### src/rtl/mskaes_32bits_round_controller_if.sv
// Control bundle between the masked AES round controller and its neighbours
// (top-level control, state datapath, key scheduler, PRNG).
interface mskaes_32bits_round_controller_if;
  logic       in_valid;
  logic       in_inverse;
  logic       in_ready;
  logic       rnd_valid;
  logic       rnd_ready;
  logic       key_col_req;
  logic       dp_enable;
  logic       sb_enable;
  logic       dp_init;
  logic       dp_en_MC;
  logic       dp_en_loop;
  logic       dp_en_inverse;
  logic       dp_in_AKfinal;
  logic [3:0] round_idx;
  logic [1:0] col_idx;
  logic       out_valid;
  logic       out_ready;

  // Controller side
  modport master (
    input  in_valid, in_inverse, rnd_valid, out_ready,
    output in_ready, rnd_ready, key_col_req, dp_enable, sb_enable, dp_init,
           dp_en_MC, dp_en_loop, dp_en_inverse, dp_in_AKfinal, round_idx, col_idx,
           out_valid
  );

  // Environment side
  modport slave (
    output in_valid, in_inverse, rnd_valid, out_ready,
    input  in_ready, rnd_ready, key_col_req, dp_enable, sb_enable, dp_init,
           dp_en_MC, dp_en_loop, dp_en_inverse, dp_in_AKfinal, round_idx, col_idx,
           out_valid
  );
endinterface

### src/rtl/mskaes_32bits_round_controller.sv
// Round sequencer for the masked 32-bit AES datapath: one column per cycle, gated on
// fresh S-box randomness, with an S-box drain wait between rounds and a final AddRoundKey pass.
module mskaes_32bits_round_controller #(
  parameter int unsigned NROUNDS = 10,
  parameter int unsigned SB_LAT  = 4
) (
  input logic                                 clk,
  input logic                                 rst,
  mskaes_32bits_round_controller_if.master    ctrl
);

  localparam int unsigned WaitW = (SB_LAT > 1) ? $clog2(SB_LAT) : 1;
  localparam logic [WaitW-1:0] WaitLast  = WaitW'(SB_LAT - 1);
  localparam logic [3:0]       LastRound = 4'(NROUNDS - 1);

  typedef enum logic [2:0] {StIdle, StRound, StWait, StFinal, StDone} state_e;

  state_e           state_q, state_d;
  logic [3:0]       round_q, round_d;
  logic [1:0]       col_q, col_d;
  logic [WaitW-1:0] wait_q, wait_d;
  logic             mode_q, mode_d;
  logic             mc_round;

  always_ff @(posedge clk) begin
    if (rst) begin
      state_q <= StIdle;
      round_q <= '0;
      col_q   <= '0;
      wait_q  <= '0;
      mode_q  <= 1'b0;
    end else begin
      state_q <= state_d;
      round_q <= round_d;
      col_q   <= col_d;
      wait_q  <= wait_d;
      mode_q  <= mode_d;
    end
  end

  // Encryption skips MixColumns in the last round, decryption skips it in the first.
  assign mc_round = mode_q ? (round_q != 4'd0) : (round_q != LastRound);

  always_comb begin
    state_d = state_q;
    round_d = round_q;
    col_d   = col_q;
    wait_d  = wait_q;
    mode_d  = mode_q;

    ctrl.in_ready      = 1'b0;
    ctrl.rnd_ready     = 1'b0;
    ctrl.key_col_req   = 1'b0;
    ctrl.dp_enable     = 1'b0;
    ctrl.sb_enable     = 1'b0;
    ctrl.dp_init       = 1'b0;
    ctrl.dp_en_MC      = 1'b0;
    ctrl.dp_en_loop    = 1'b0;
    ctrl.dp_in_AKfinal = 1'b0;
    ctrl.out_valid     = 1'b0;
    ctrl.dp_en_inverse = (state_q != StIdle) & mode_q;
    ctrl.round_idx     = round_q;
    ctrl.col_idx       = col_q;

    unique case (state_q)
      StIdle: begin
        ctrl.in_ready = 1'b1;
        if (ctrl.in_valid) begin
          ctrl.dp_init   = 1'b1;
          ctrl.dp_enable = 1'b1;
          mode_d         = ctrl.in_inverse;
          round_d        = '0;
          col_d          = '0;
          state_d        = StRound;
        end
      end
      StRound: begin
        ctrl.dp_en_MC = mc_round;
        if (ctrl.rnd_valid) begin
          ctrl.dp_enable   = 1'b1;
          ctrl.sb_enable   = 1'b1;
          ctrl.rnd_ready   = 1'b1;
          ctrl.key_col_req = 1'b1;
          col_d            = col_q + 2'd1;
          if (col_q == 2'd3) begin
            wait_d  = '0;
            state_d = StWait;
          end
        end
      end
      StWait: begin
        ctrl.sb_enable = 1'b1;
        ctrl.dp_en_MC  = mc_round;
        if (wait_q == WaitLast) begin
          if (round_q < LastRound) begin
            round_d = round_q + 4'd1;
            state_d = StRound;
          end else begin
            state_d = StFinal;
          end
        end else begin
          wait_d = wait_q + 1'b1;
        end
      end
      StFinal: begin
        ctrl.dp_enable     = 1'b1;
        ctrl.key_col_req   = 1'b1;
        ctrl.dp_en_loop    = 1'b1;
        ctrl.dp_in_AKfinal = 1'b1;
        col_d              = col_q + 2'd1;
        if (col_q == 2'd3) begin
          state_d = StDone;
        end
      end
      StDone: begin
        ctrl.out_valid = 1'b1;
        if (ctrl.out_ready) begin
          round_d = '0;
          col_d   = '0;
          state_d = StIdle;
        end
      end
      default: state_d = StIdle;
    endcase
  end

endmodule
### src/flat_wrapper.sv
// flat-port wrapper written by rule: the top's interface ports become plain ports
module mskaes_32bits_round_controller_flat 
#(
  parameter int unsigned NROUNDS = 10,
  parameter int unsigned SB_LAT  = 4
)
  (clk, rst, ctrl_in_valid, ctrl_in_inverse, ctrl_rnd_valid, ctrl_out_ready, ctrl_in_ready, ctrl_rnd_ready, ctrl_key_col_req, ctrl_dp_enable, ctrl_sb_enable, ctrl_dp_init, ctrl_dp_en_MC, ctrl_dp_en_loop, ctrl_dp_en_inverse, ctrl_dp_in_AKfinal, ctrl_round_idx, ctrl_col_idx, ctrl_out_valid);
  mskaes_32bits_round_controller_if ctrl_i ();
  input logic clk;
  input logic rst;
  input wire logic [$bits(ctrl_i.in_valid)-1:0] ctrl_in_valid;
  input wire logic [$bits(ctrl_i.in_inverse)-1:0] ctrl_in_inverse;
  input wire logic [$bits(ctrl_i.rnd_valid)-1:0] ctrl_rnd_valid;
  input wire logic [$bits(ctrl_i.out_ready)-1:0] ctrl_out_ready;
  output wire logic [$bits(ctrl_i.in_ready)-1:0] ctrl_in_ready;
  output wire logic [$bits(ctrl_i.rnd_ready)-1:0] ctrl_rnd_ready;
  output wire logic [$bits(ctrl_i.key_col_req)-1:0] ctrl_key_col_req;
  output wire logic [$bits(ctrl_i.dp_enable)-1:0] ctrl_dp_enable;
  output wire logic [$bits(ctrl_i.sb_enable)-1:0] ctrl_sb_enable;
  output wire logic [$bits(ctrl_i.dp_init)-1:0] ctrl_dp_init;
  output wire logic [$bits(ctrl_i.dp_en_MC)-1:0] ctrl_dp_en_MC;
  output wire logic [$bits(ctrl_i.dp_en_loop)-1:0] ctrl_dp_en_loop;
  output wire logic [$bits(ctrl_i.dp_en_inverse)-1:0] ctrl_dp_en_inverse;
  output wire logic [$bits(ctrl_i.dp_in_AKfinal)-1:0] ctrl_dp_in_AKfinal;
  output wire logic [$bits(ctrl_i.round_idx)-1:0] ctrl_round_idx;
  output wire logic [$bits(ctrl_i.col_idx)-1:0] ctrl_col_idx;
  output wire logic [$bits(ctrl_i.out_valid)-1:0] ctrl_out_valid;
  assign ctrl_i.in_valid = ctrl_in_valid;
  assign ctrl_i.in_inverse = ctrl_in_inverse;
  assign ctrl_i.rnd_valid = ctrl_rnd_valid;
  assign ctrl_i.out_ready = ctrl_out_ready;
  assign ctrl_in_ready = ctrl_i.in_ready;
  assign ctrl_rnd_ready = ctrl_i.rnd_ready;
  assign ctrl_key_col_req = ctrl_i.key_col_req;
  assign ctrl_dp_enable = ctrl_i.dp_enable;
  assign ctrl_sb_enable = ctrl_i.sb_enable;
  assign ctrl_dp_init = ctrl_i.dp_init;
  assign ctrl_dp_en_MC = ctrl_i.dp_en_MC;
  assign ctrl_dp_en_loop = ctrl_i.dp_en_loop;
  assign ctrl_dp_en_inverse = ctrl_i.dp_en_inverse;
  assign ctrl_dp_in_AKfinal = ctrl_i.dp_in_AKfinal;
  assign ctrl_round_idx = ctrl_i.round_idx;
  assign ctrl_col_idx = ctrl_i.col_idx;
  assign ctrl_out_valid = ctrl_i.out_valid;
  mskaes_32bits_round_controller #(.NROUNDS(NROUNDS), .SB_LAT(SB_LAT)) u_core (.clk(clk), .rst(rst), .ctrl(ctrl_i));
endmodule
### config.mk
export PLATFORM = asap7
export DESIGN_NAME = mskaes_32bits_round_controller_flat
export DESIGN_NICKNAME = d
export VERILOG_FILES = /design/src/rtl/mskaes_32bits_round_controller_if.sv /design/src/rtl/mskaes_32bits_round_controller.sv /design/src/flat_wrapper.sv
export SDC_FILE = /design/constraint.sdc
export NUM_CORES = 1
export LEC_CHECK = 0
export BUFFER_PORTS_ARGS = -buffer_cell BUFx2_ASAP7_75t_R
export CORE_MARGIN = 1.2
export CORE_UTILIZATION = 55
export CORNER = TC
export DETAILED_ROUTE_END_ITERATION = 7
export PLACE_DENSITY = 0.82
export SLEW_MARGIN = 20
export SYNTH_ARGS = -nofsm -noshare
export SYNTH_HDL_FRONTEND = slang
export SYNTH_SLANG_ARGS = --single-unit
### constraint.sdc
# times in ps, capacitances in fF
create_clock -name clk -period 380 [get_ports clk]
set_input_delay 19 -clock clk [delete_from_list [all_inputs] [get_ports clk]]
set_output_delay 19 -clock clk [all_outputs]
set_load 1 [all_outputs]
== After elaboration in Yosys (flattened, before gate mapping) ==
Index checks and enable logic that the tools add are counted.
Operators by class
  add/subtract/negate cells: 3
  multipliers: 0
  div/mod/pow operators: 0
  magnitude comparators: 1
  equality and inequality tests: 15
  shift-type cells: 0
  multiplexer cells: 33
  bitwise gates (word level): 1
  reduce and logical (&&, ||, !) cells: 12
Operators with widths (number)
  3-bit 2-to-1 mux: 6
  4-bit 2-to-1 mux: 4
  3-bit one-hot mux with 5 select lines: 1
  2-bit 2-to-1 mux: 7
  4-bit one-hot mux with 3 select lines: 1
  1-bit 2-to-1 mux: 9
  2-bit by 1-bit inequality test with 1-bit output, second input constant: 4
  2-bit inequality test, second input constant: 4
  2-bit one-hot mux with 4 select lines: 1
  4-bit AND reduction: 2
  4-bit nonzero test: 2
  3-bit by 2-bit equality test with 1-bit output, second input constant: 2
  6-bit AND reduction: 1
  3-bit nonzero test: 2
  5-bit AND reduction: 1
  2-bit by 1-bit adder with 2-bit output, second input constant: 2
  4-bit by 1-bit adder with 4-bit output, second input constant: 1
  2-bit equality test, second input constant: 2
  4-bit < comparator, second input constant: 1
  4-bit inequality test, second input constant: 1
  1-bit one-hot mux with 2 select lines: 2
  2-bit one-hot mux with 2 select lines: 1
  3-bit by 1-bit equality test with 1-bit output, second input constant: 1
  3-bit equality test, second input constant: 1
  6 further kinds: 6
Word-level totals
  register bits after elaboration: 12
  latch bits: 0
  bits in writable memories: 0
  bits in read-only memories: 0
  bits of input ports: 6
  output and inout port bits: 17
  word-level logic and storage cells: 70
  memories kept: 0

== Logic depth before layout (Yosys ltp) ==
Gate-level depths: netlist of the first run.
  depth in word-level cells: 4
  gate-level depth with buffers: 7
  gate-level depth less buffers: 5

== Least setup slack after synthesis of the first run ==
Ideal clock, no wire load.
  kind: reg2reg
  start point: register u_core.state_q[1]
  end point: register u_core.round_q[2] (netlist: u_core.ctrl.round_idx[2])
  setup time: 21.4 ps
  arrival: 217.7 ps
  data required time: 358.6 ps
  setup slack: 140.9 ps
  cell stages (with the launch flop): 6
  buffers on the path: 0
  period minus slack after synthesis: 239.1 ps
  cells stage by stage: DFFHQNx1 > OR3x1 > AND4x2 > OR4x1 > OR4x1 > AOI21x1
Between the ends
  word-level cells in the longest chain between the ends: 3
  elaborated cells between the ends (all ways): 10
  those cells by class: eq/ne (6); mux (1); reduce/logical (3)
Ends and longest elaborated chain
  start, declared: line mskaes_32bits_round_controller.sv:18  | state_e state_q, state_d;
  start signal, assigned: line mskaes_32bits_round_controller.sv:27  | state_q <= StIdle;
  start signal, assigned: line mskaes_32bits_round_controller.sv:33  | state_q <= state_d;
  3-bit by 2-bit equality test with 1-bit output, or another cell as far along: line mskaes_32bits_round_controller.sv:65  | unique case (state_q)
  2-bit by 1-bit inequality test with 1-bit output (no source line), or another cell as far along
  5-bit AND reduction (no source line)
  end signal, assigned: line mskaes_32bits_round_controller.sv:34  | round_q <= round_d;
  end, declared: line mskaes_32bits_round_controller.sv:19  | logic [3:0] round_q, round_d;
Several ways; a longest one is shown, not always the timed one.
A chain may end at the register's enable or synchronous reset.

== Worst setup path in the final report of the first run ==
  start point: register u_core.state_q[0]
  end point: output port ctrl_key_col_req
Between the ends
  word-level cells in the longest chain between the ends: 2
  elaborated cells between the ends (all ways): 3
  those cells by class: eq/ne (2); mux (1)
Ends and longest elaborated chain
  3-bit by 2-bit equality test with 1-bit output / 3-bit by 1-bit equality test with 1-bit output (equally long branches): line mskaes_32bits_round_controller.sv:65
  1-bit one-hot mux with 2 select lines *: line mskaes_32bits_round_controller.sv:65
  end, declared: line flat_wrapper.sv:17  | output wire logic [$bits(ctrl_i.key_col_req)-1:0] ctrl_key_col_req;
Mark *: on every way between the ends. The rest lies on a longest branch, timed or not.

==> results by group, run 1 <==
Timing
  • Setup violations, final: 0
  • Final setup TNS: 0 ps
  • Slew HR: 66.9%
  • Fmax: 3320 MHz
  • Clock skew: 2.61 ps
  • Fin crit share: 79.3%
  • Setup repair after global routing missed its margin: no
  • Hold Fails Final Rpt: 0
  • Tightest Pin Transition: 106 ps
  • Max-slew violations: 0
  • Min Clock Period, post-route: 301 ps
  • Fin Hold WS: 6.03 ps

Setup path
  • Crit Path Class: reg -> out
  • Crit-path max FO: 9
  • CP Capture Type: output port
  • CP max stage delay: 88 ps
  • Critical Path AT: 282 ps
  • Critical-path top delay cell: DFFHQNx1
  • Startpoint Class: flop
  • CP Cell Sequence: INVx3 > AND2x2 > AND3x1 > OR2x6 > BUFx2
  • Critical Path RT: 361 ps

Synth
  • Mapped Nets: 113
  • Synth top area share: 27.8%
  • Simple-Gate Fraction of Synth Area: 35.0%
  • Synth Instances: 107
  • Yosys Warn Count: 1
  • Async SR Flop Fraction: 0%
  • Synthesis-stage register bit count: 12
  • Synth unique cells: 29
  • Main combinational cell family by area after synthesis: simple AND/OR/NAND/NOR gates
  • Xor-xnor portion of the synthesized cell area: 1.27%
  • Adder-Cell Fraction of Synth Area: 0%
  • Most frequent cells after synthesis: INVx1 (13), DFFHQNx1 (12), OR3x1 (10)
  • Synth Cell Area: 12.6 sq um
  • Most area-hungry cell type in the Yosys netlist: DFFHQNx1
  • Top-count cell post-synth: INVx1
  • Largest cells by area after synthesis: DFFHQNx1 (28%), OR3x1 (7.0%), AND3x1 (5.6%)
  • Complex-gate fraction of the synthesized area: 24.0%
  • Seq/Total Area, Yosys: 27.8%
  • Ys flop type: DFFHQNx1
  • Post-Synthesis Mean Instance Area: 0.118 sq um

Detailed routing
  • Pre-antenna DRT Iters: 3
  • Routed WL: 252 microns
  • Via Count: 1024
  • DR WL/cell: 1.59 microns
  • Post-route ant nets: 0
  • Via-to-Cell Ratio: 6.48
  • DRC viols: 0
  • DRT iter0 DRCs: 25

Placed design
  • # placed instances: 155
  • I/O Buffers: 22
  • Gp weighted congestion: 0.476
  • HPWL Detailed: 201 microns
  • Placed instance area: 14.4 sq um

Global routing
  • GRT overflow: 0
  • Largest net degree at the start of global routing: 13
  • Vias in the first global route: 1031
  • First-pass GRT wire length: 432 microns
  • Tot GR Track Use: 6.43%

Layout
  • Final cell count without fillers: 158
  • Final #Nets: 132
  • Register area: 3.50 sq um
  • Ant. Diodes: 0
  • Multi-input combinational cell area: 7.58 sq um
  • Layout cell share with drive strength beyond 1: 36.3%
  • Fillcell total: 125
  • Design Area, Final: 14.6 sq um
  • Area delta synth->final: 16.2%

Floorplan
  • Effective utilization at floorplan: 58.4%
  • Full die area: 51.6 sq um
  • Boundary Pins: 23
  • Die Width: 7.18 microns
  • Core area: 21.6 sq um
  • Die Height: 7.18 microns
  • # rows: 17

Run
  • Max_cap viols: 0

Clocking
  • Post-CTS Setup Inserts: 0
  • Total CTS buffers: 3
  • H-tree levels: 1
  • Clock Tree Buf Depth: 2
  • Root buf cell: BUFx2
  • Clock sinks: 12
  • Worst-Skew Late Latency: 41 ps
  • CTS tree: built
  • Clock transition at path regs: 23 ps
  • CTS resizes: 0
  • # hold bufs at CTS: 0

Hold path
  • Worst hold-check path type: in -> reg

Pwr
  • Pleak: 12.6 nW
  • Pwr dens: 14900 nW/um^2
  • Peak VDD IR: 5.54 mV

Outcome
  • Status: finished, final reports clean
registers in the layout, indices dropped and copies added, names as in the netlist:
signal,count
u_core.mode_q,1
u_core.state_q,3
u_core.ctrl.col_idx,2
u_core.wait_q,2
u_core.ctrl.round_idx,4
kinds of logic after synthesis:
| logic type | count (synthesis) |
|---|---|
| compound gates | 25 |
| xor+xnor | 1 |
| flops | 12 |
| simple gates | 46 |
| buf+inv | 23 |
report_power, final:
part	switching, W	internal [W]	total (W)
Clock	0.0000121	0.00000817	0.0000203
Sequential	0.0000162	0.0000520	0.0000682
Combinational	0.0000648	0.0000649	0.000130
Total	0.0000931	0.000125	0.000218
critical path: cells and delay by family, from the launching register on:
family	cells	cell delay [ps]
simple gates	3	106
flops	1	88
buf+inv	2	45
worst paths after layout:
check / start / to / slack [ps] / depth (start not counted)
worst min-delay path: rst / u_core.ctrl.round_idx[3] / 6 / 2
worst max-delay path: u_core.state_q[0] / ctrl_key_col_req / 79 / 5
worst max register to register: u_core.state_q[2] / u_core.state_q[1] / 113 / 5
worst min register to register: u_core.wait_q[1] / u_core.wait_q[1] / 75 / 2
metal layers:
metal  global-route usage, %  wire, microns  vias up
M6                         0              0        0
M2                      13.5             96      535
M5                      2.27             10        0
M1                         -              -      401
M7                         0              0        -
M3                      13.2            118       73
M4                      2.21             26       15
per-stage QoR:
stage	setup WS (ps)	utilization, %	power [W]
2_1_floorplan	141	-	0.000179
3_3_place_gp	120	66.8	0.000198
3_5_place_dp	116	66.8	0.000199
4_1_cts	79.0	67.8	0.000219
5_1_grt	66.2	67.8	0.000228
6_report	78.6	67.8	0.000218
final cells by class:
type,count,share of cell area (%)
clock buffers,3,1.50
inverters,14,4.39
multi-input cells,72,51.8
flip-flops and latches,12,23.9
well taps,34,6.78
repair buffers,23,11.6
placed cells by master, fill, tap and decap left out, drive strengths merged, types with 3 or more instances in the layout:
cell / count
AND3: 8
AO21: 3
AOI21: 6
BUF: 26
DFFHQN: 12
INV: 14
NAND2: 6
NOR2: 7
OA211: 5
OAI21: 5
OR2: 7
OR3: 10
OR4: 3
(Power assumes the default switching activity.)
==> inputs of run 2 (changes only) <==
--- a/config.mk
+++ b/config.mk
@@ -7,10 +7,10 @@
 export LEC_CHECK = 0
 export BUFFER_PORTS_ARGS = -buffer_cell BUFx2_ASAP7_75t_R
 export CORE_MARGIN = 1.2
-export CORE_UTILIZATION = 55
+export CORE_UTILIZATION = 53
 export CORNER = TC
 export DETAILED_ROUTE_END_ITERATION = 7
-export PLACE_DENSITY = 0.82
+export PLACE_DENSITY = 0.8
 export SLEW_MARGIN = 20
 export SYNTH_ARGS = -nofsm -noshare
 export SYNTH_HDL_FRONTEND = slang
==> constraint.sdc (replaced) <==
# times in ps, capacitances in fF
create_clock -name clk -period 310 [get_ports clk]
set_input_delay 15.5 -clock clk [delete_from_list [all_inputs] [get_ports clk]]
set_output_delay 15.5 -clock clk [all_outputs]
set_load 1 [all_outputs]
==> run 2 against run 1 <==
Effect of this change:
- clock power is 23% higher
- final area stayed put
- via count is 3.6% lower
- flip-flop and latch count stayed put
- count of clock-buffer cells in the layout stayed put
- worst hold slack worse by 2.3 ps
==> results by group, run 2 (synthesis gave the netlist of run 1 again) <==
Pwr
  • Clock power share: 9.4%
  • Sw power: 0.000114 W
  • Peak VDD IR: 6.13 mV
  • Net Sw Frac: 42.5%
  • Pint: 0.000153 W
  • Pwr dens: 18200 nW/um^2
  • Share of power burned in registers: 30.0%
  • Comb pwr share: 60.6%
  • Pleak: 12.6 nW

Setup path
  • Reg-to-reg slack, setup: 47 ps
  • CP Capture Type: output port
  • Critical Path AT: 282 ps
  • CP Cell Sequence: INVx3 > AND2x2 > AND3x1 > OR2x6 > BUFx2
  • Critical Path RT: 295 ps
  • Critical-path top delay cell: DFFHQNx1
  • Startpoint Class: flop
  • CP max stage delay: 89 ps
  • Crit-path max FO: 9
  • Crit Path Class: reg -> out

Detailed routing
  • Pre-antenna DRT Iters: 3
  • DRT iter0 DRCs: 19
  • DRC viols: 0
  • Via Count: 987
  • Routed WL: 250 microns
  • Via-to-Cell Ratio: 6.25
  • DR WL/cell: 1.58 microns
  • Post-route ant nets: 0

Floorplan
  • Full die area: 52.9 sq um
  • Effective utilization at floorplan: 57.0%
  • Boundary Pins: 23
  • # rows: 17
  • Core area: 22.1 sq um
  • Die Height: 7.27 microns
  • Die Width: 7.27 microns

Timing
  • Min Clock Period, post-route: 298 ps
  • Final setup TNS: 0 ps
  • Tightest Pin Transition: 104 ps
  • Max-slew violations: 0
  • Fin crit share: 96.1%
  • Fmax: 3360 MHz
  • Clock skew: 3.07 ps
  • Setup repair after global routing missed its margin: no
  • Setup violations, final: 0
  • Hold Fails Final Rpt: 0
  • Slew HR: 67.5%

Layout
  • Commonest cells after routing, fill and taps aside: BUFx2 (25), INVx1 (13), DFFHQNx1 (12)
  • Layout cell share with drive strength beyond 1: 36.3%
  • Final #Nets: 132
  • Fillcell total: 139
  • Core Util, Final: 66.3%
  • Max reg flops: 4
  • Ant. Diodes: 0
  • Most common cell after layout, fill and taps aside: BUFx2
  • Area delta synth->final: 16.2%

Placed design
  • I/O Buffers: 22
  • Gp weighted congestion: 0.479
  • HPWL Detailed: 196 microns

Clocking
  • Total CTS buffers: 3
  • Root buf cell: BUFx2
  • Worst-Skew Late Latency: 41 ps
  • CTS resizes: 0
  • H-tree levels: 1
  • CTS tree: built
  • Post-CTS Setup Inserts: 0
  • # hold bufs at CTS: 0
  • Clock transition at path regs: 23 ps
  • Clock sinks: 12
  • Clock Tree Buf Depth: 2

Outcome
  • Status: finished, final reports clean

Global routing
  • Tot GR Track Use: 6.34%
  • First-pass GRT wire length: 421 microns
  • Vias in the first global route: 963
  • GRT overflow: 0
  • Largest net degree at the start of global routing: 14

Run
  • Max_cap viols: 0

Hold path
  • Worst hold-check path type: in -> reg
-- run 2: per-stage QoR --
stage          total power [W]  instance area (sq um)  hold slack, ps  setup slack (ps)  instances
2_1_floorplan         0.000219                   12.6            29.9              70.9        107
3_3_place_gp          0.000242                   14.4            49.4              54.0        155
3_5_place_dp          0.000243                   14.4            49.5              51.2        155
4_1_cts               0.000267                   14.6            2.18              15.0        158
5_1_grt               0.000278                   14.6            2.25              2.54        158
6_report              0.000267                   14.6            3.75              12.0        158
-- run 2: routing by layer --
layer / track usage (%) / routed length, microns / vias up
M5: 2.83 / 11 / 0
M4: 3.25 / 29 / 15
M3: 11.8 / 116 / 58
M2: 13.4 / 92 / 513
M1: - / - / 401
M7: 0 / 0 / -
M6: 0 / 0 / 0
-- run 2: final timing paths --
path,from,endpoint,cells past startpoint
hold / removal,rst,u_core.ctrl.round_idx[1],2
setup / recovery,u_core.state_q[0],ctrl_key_col_req,5
setup reg to reg,u_core.state_q[2],u_core.state_q[1],5
hold reg to reg,u_core.wait_q[1],u_core.wait_q[1],2
-- run 2: power by group through the flow --
stage,logic (W),registers (W),clock network (W)
finish,0.000162,0.0000801,0.0000250
global route,0.000170,0.0000812,0.0000269
CTS,0.000162,0.0000799,0.0000250
detailed placement,0.000161,0.0000819,0
global placement,0.000160,0.0000816,0
floorplan,0.000145,0.0000743,0
-- run 2: area by class of cell --
type                            count  area, sq um  share of cell area [%]
Timing Repair Buffer               23         1.69                    11.6
Sequential cell                    12         3.50                    23.9
Clock buffer                        3        0.219                    1.50
Tap cell                           34        0.991                    6.78
Inverter                           14        0.642                    4.39
Multi-Input combinational cell     72         7.58                    51.8
-- run 2: worst max-delay path: cells and delay by family (launching register included) --
kind                   cells  cell delay, ps
AND/OR/NAND/NOR            3             105
buffers and inverters      2              45
flip-flops                 1              89
==> inputs of run 3 (changes only) <==
--- a/config.mk
+++ b/config.mk
@@ -5,9 +5,10 @@
 export SDC_FILE = /design/constraint.sdc
 export NUM_CORES = 1
 export LEC_CHECK = 0
+export ABC_AREA = 1
 export BUFFER_PORTS_ARGS = -buffer_cell BUFx2_ASAP7_75t_R
-export CORE_MARGIN = 1.2
-export CORE_UTILIZATION = 53
+export CORE_MARGIN = 1
+export CORE_UTILIZATION = 55
 export CORNER = TC
 export DETAILED_ROUTE_END_ITERATION = 7
 export PLACE_DENSITY = 0.8
==> run 3 against run 2 <==
Effect of this change:
- first-iteration DRC count is 79% higher
- non-clock buffer count is 2 higher
- synthesized area grew 23%
- register-to-register slack improved by 9 ps
- largest power group unchanged
- highest routed layer unchanged
==> results by group, run 3 <==
Outcome
  • Status: finished, final reports clean

Detailed routing
  • Routed WL: 271 microns
  • Pre-antenna DRT Iters: 2
  • Post-route ant nets: 0
  • Via-to-Cell Ratio: 5.85
  • DR WL/cell: 1.44 microns
  • DRC viols: 0
  • Via Count: 1100
  • DRT iter0 DRCs: 34

Synth
  • Most frequent cells after synthesis: INVx1 (18), DFFHQNx1 (12), OAI21x1 (11)
  • Adder-Cell Fraction of Synth Area: 0%
  • Synth unique cells: 22
  • Async SR Flop Fraction: 0%
  • Synth top area share: 22.5%
  • Most area-hungry cell type in the Yosys netlist: DFFHQNx1
  • Simple-Gate Fraction of Synth Area: 41.7%
  • Mapped Nets: 132
  • Synthesis-stage register bit count: 12
  • Main combinational cell family by area after synthesis: simple AND/OR/NAND/NOR gates
  • Post-Synthesis Mean Instance Area: 0.123 sq um
  • Synth Cell Area: 15.5 sq um
  • Seq/Total Area, Yosys: 22.5%
  • Synth Instances: 126
  • Ys flop type: DFFHQNx1
  • Top-count cell post-synth: INVx1
  • Xor-xnor portion of the synthesized cell area: 0%
  • Yosys Warn Count: 1
  • Largest cells by area after synthesis: DFFHQNx1 (23%), NAND3x1 (10%), OAI21x1 (8.3%)
  • Complex-gate fraction of the synthesized area: 23.4%

Timing
  • Slew HR: 76.9%
  • Tightest Pin Transition: 73.9 ps
  • Setup violations, final: 0
  • Fmax: 3500 MHz
  • Hold Fails Final Rpt: 0
  • Clock skew: 4.35 ps
  • Min Clock Period, post-route: 286 ps
  • Final setup TNS: 0 ps
  • Fin crit share: 92.2%
  • Fin Hold WS: 5.54 ps
  • Max-slew violations: 0
  • Setup repair after global routing missed its margin: no

Run
  • Max_cap viols: 0

Pwr
  • Pwr dens: 16600 nW/um^2
  • Net Sw Frac: 52.5%
  • Pint: 0.000142 W
  • Clock power share: 10.9%
  • Pleak: 15.0 nW
  • Share of power burned in registers: 24.0%
  • Peak VDD IR: 8.22 mV
  • Comb pwr share: 65.1%
  • Sw power: 0.000158 W

Floorplan
  • Boundary Pins: 23
  • Effective utilization at floorplan: 57.8%
  • Full die area: 53.5 sq um
  • Die Height: 7.31 microns
  • Die Width: 7.31 microns
  • Core area: 26.9 sq um
  • # rows: 19

Layout
  • Commonest cells after routing, fill and taps aside: BUFx2 (26), INVx1 (18), DFFHQNx1 (12)
  • Max reg flops: 4
  • Core Util, Final: 67.4%
  • Most common cell after layout, fill and taps aside: BUFx2
  • Design Area, Final: 18.1 sq um
  • Layout cell share with drive strength beyond 1: 38.0%
  • Fillcell total: 155
  • Area delta synth->final: 16.7%
  • Ant. Diodes: 0
  • Multi-input combinational cell area: 10.1 sq um
  • Final #Nets: 157
  • Register area: 3.50 sq um

Clocking
  • Total CTS buffers: 3
  • Clock Tree Buf Depth: 2
  • CTS tree: built
  • H-tree levels: 1
  • CTS resizes: 0
  • Worst-Skew Late Latency: 44 ps
  • Root buf cell: BUFx2
  • Clock sinks: 12
  • Clock transition at path regs: 27 ps

Global routing
  • Tot GR Track Use: 7.15%
  • First-pass GRT wire length: 473 microns
  • Vias in the first global route: 1090
  • Largest net degree at the start of global routing: 11
  • GRT overflow: 0

Setup path
  • Critical Path AT: 270 ps
  • Critical-path top delay cell: DFFHQNx1
  • CP Capture Type: output port
  • Crit-path max FO: 6
  • Reg-to-reg slack, setup: 56 ps
  • CP Cell Sequence: NAND2x2 > NOR2x2 > INVx1 > AOI211x1 > BUFx2
  • Crit Path Class: reg -> out
  • CP max stage delay: 78 ps
  • Startpoint Class: flop
  • Critical Path RT: 295 ps

Hold path
  • Worst hold-check path type: in -> reg

Placed design
  • Placed instance area: 17.7 sq um
  • Gp weighted congestion: 0.507
  • I/O Buffers: 22
  • HPWL Detailed: 230 microns
==> run 3: power groups by stage <==
stage / logic [W] / registers [W] / clock network, W
2_1_floorplan: 0.000177 / 0.0000711 / 0
3_3_place_gp: 0.000194 / 0.0000738 / 0
3_5_place_dp: 0.000196 / 0.0000741 / 0
4_1_cts: 0.000197 / 0.0000720 / 0.0000326
5_1_grt: 0.000205 / 0.0000726 / 0.0000345
6_report: 0.000195 / 0.0000719 / 0.0000327
==> run 3: layout make-up <==
type	count	share of cell area (%)
Clock buffer	4	1.85
Timing Repair Buffer	25	10.2
Sequential cell	12	19.3
Inverter	25	6.76
Tap cell	38	6.11
Multi-Input combinational cell	84	55.8
==> run 3: cells by family after synthesis <==
kind of cell,Yosys count
buf+inv,30
compound gates,32
simple gates,52
flops,12
==> run 3: through the flow <==
stage,std cells,power (W),worst slack [ps]
after detailed placement,183,0.000270,59.6
final,188,0.000300,24.1
after floorplan,126,0.000249,76.0
after global placement,183,0.000268,63.7
after CTS,188,0.000301,25.0
after global routing,188,0.000312,14.1
==> run 3: layer usage <==
metal | vias up | wire length (microns) | GRT usage, %
M1 | 452 | - | -
M2 | 577 | 98 | 14.2
M3 | 48 | 137 | 14.5
M4 | 23 | 23 | 3.90
M5 | 0 | 12 | 2.41
M6 | 0 | 0 | 0
M7 | - | 0 | 0
==> run 3: repair_timing <==
action / in CTS / in global routing
hold buffers: 1 / 0
setup buffers: 0 / 0
hold endpoints to repair: 1 / 0
endpoints found under the setup margin: 0 / 0
==> run 3: path summary, 6_finish.rpt <==
| kind | start | endpoint | cells past startpoint |
|---|---|---|---|
| worst max-delay path | u_core.state_q[0] | ctrl_dp_en_MC | 5 |
| worst min-delay path | ctrl_in_inverse | u_core.mode_q | 3 |
| worst max register to register | u_core.state_q[0] | u_core.ctrl.round_idx[0] | 6 |
| worst min register to register | u_core.wait_q[1] | u_core.wait_q[1] | 2 |
==> run 3: worst max-delay path, delay by kind of cell (launching register included) <==
family / cells / cell delay (ps)
flops: 1 / 78
buf+inv: 2 / 57
simple gates: 2 / 64
compound gates: 1 / 27
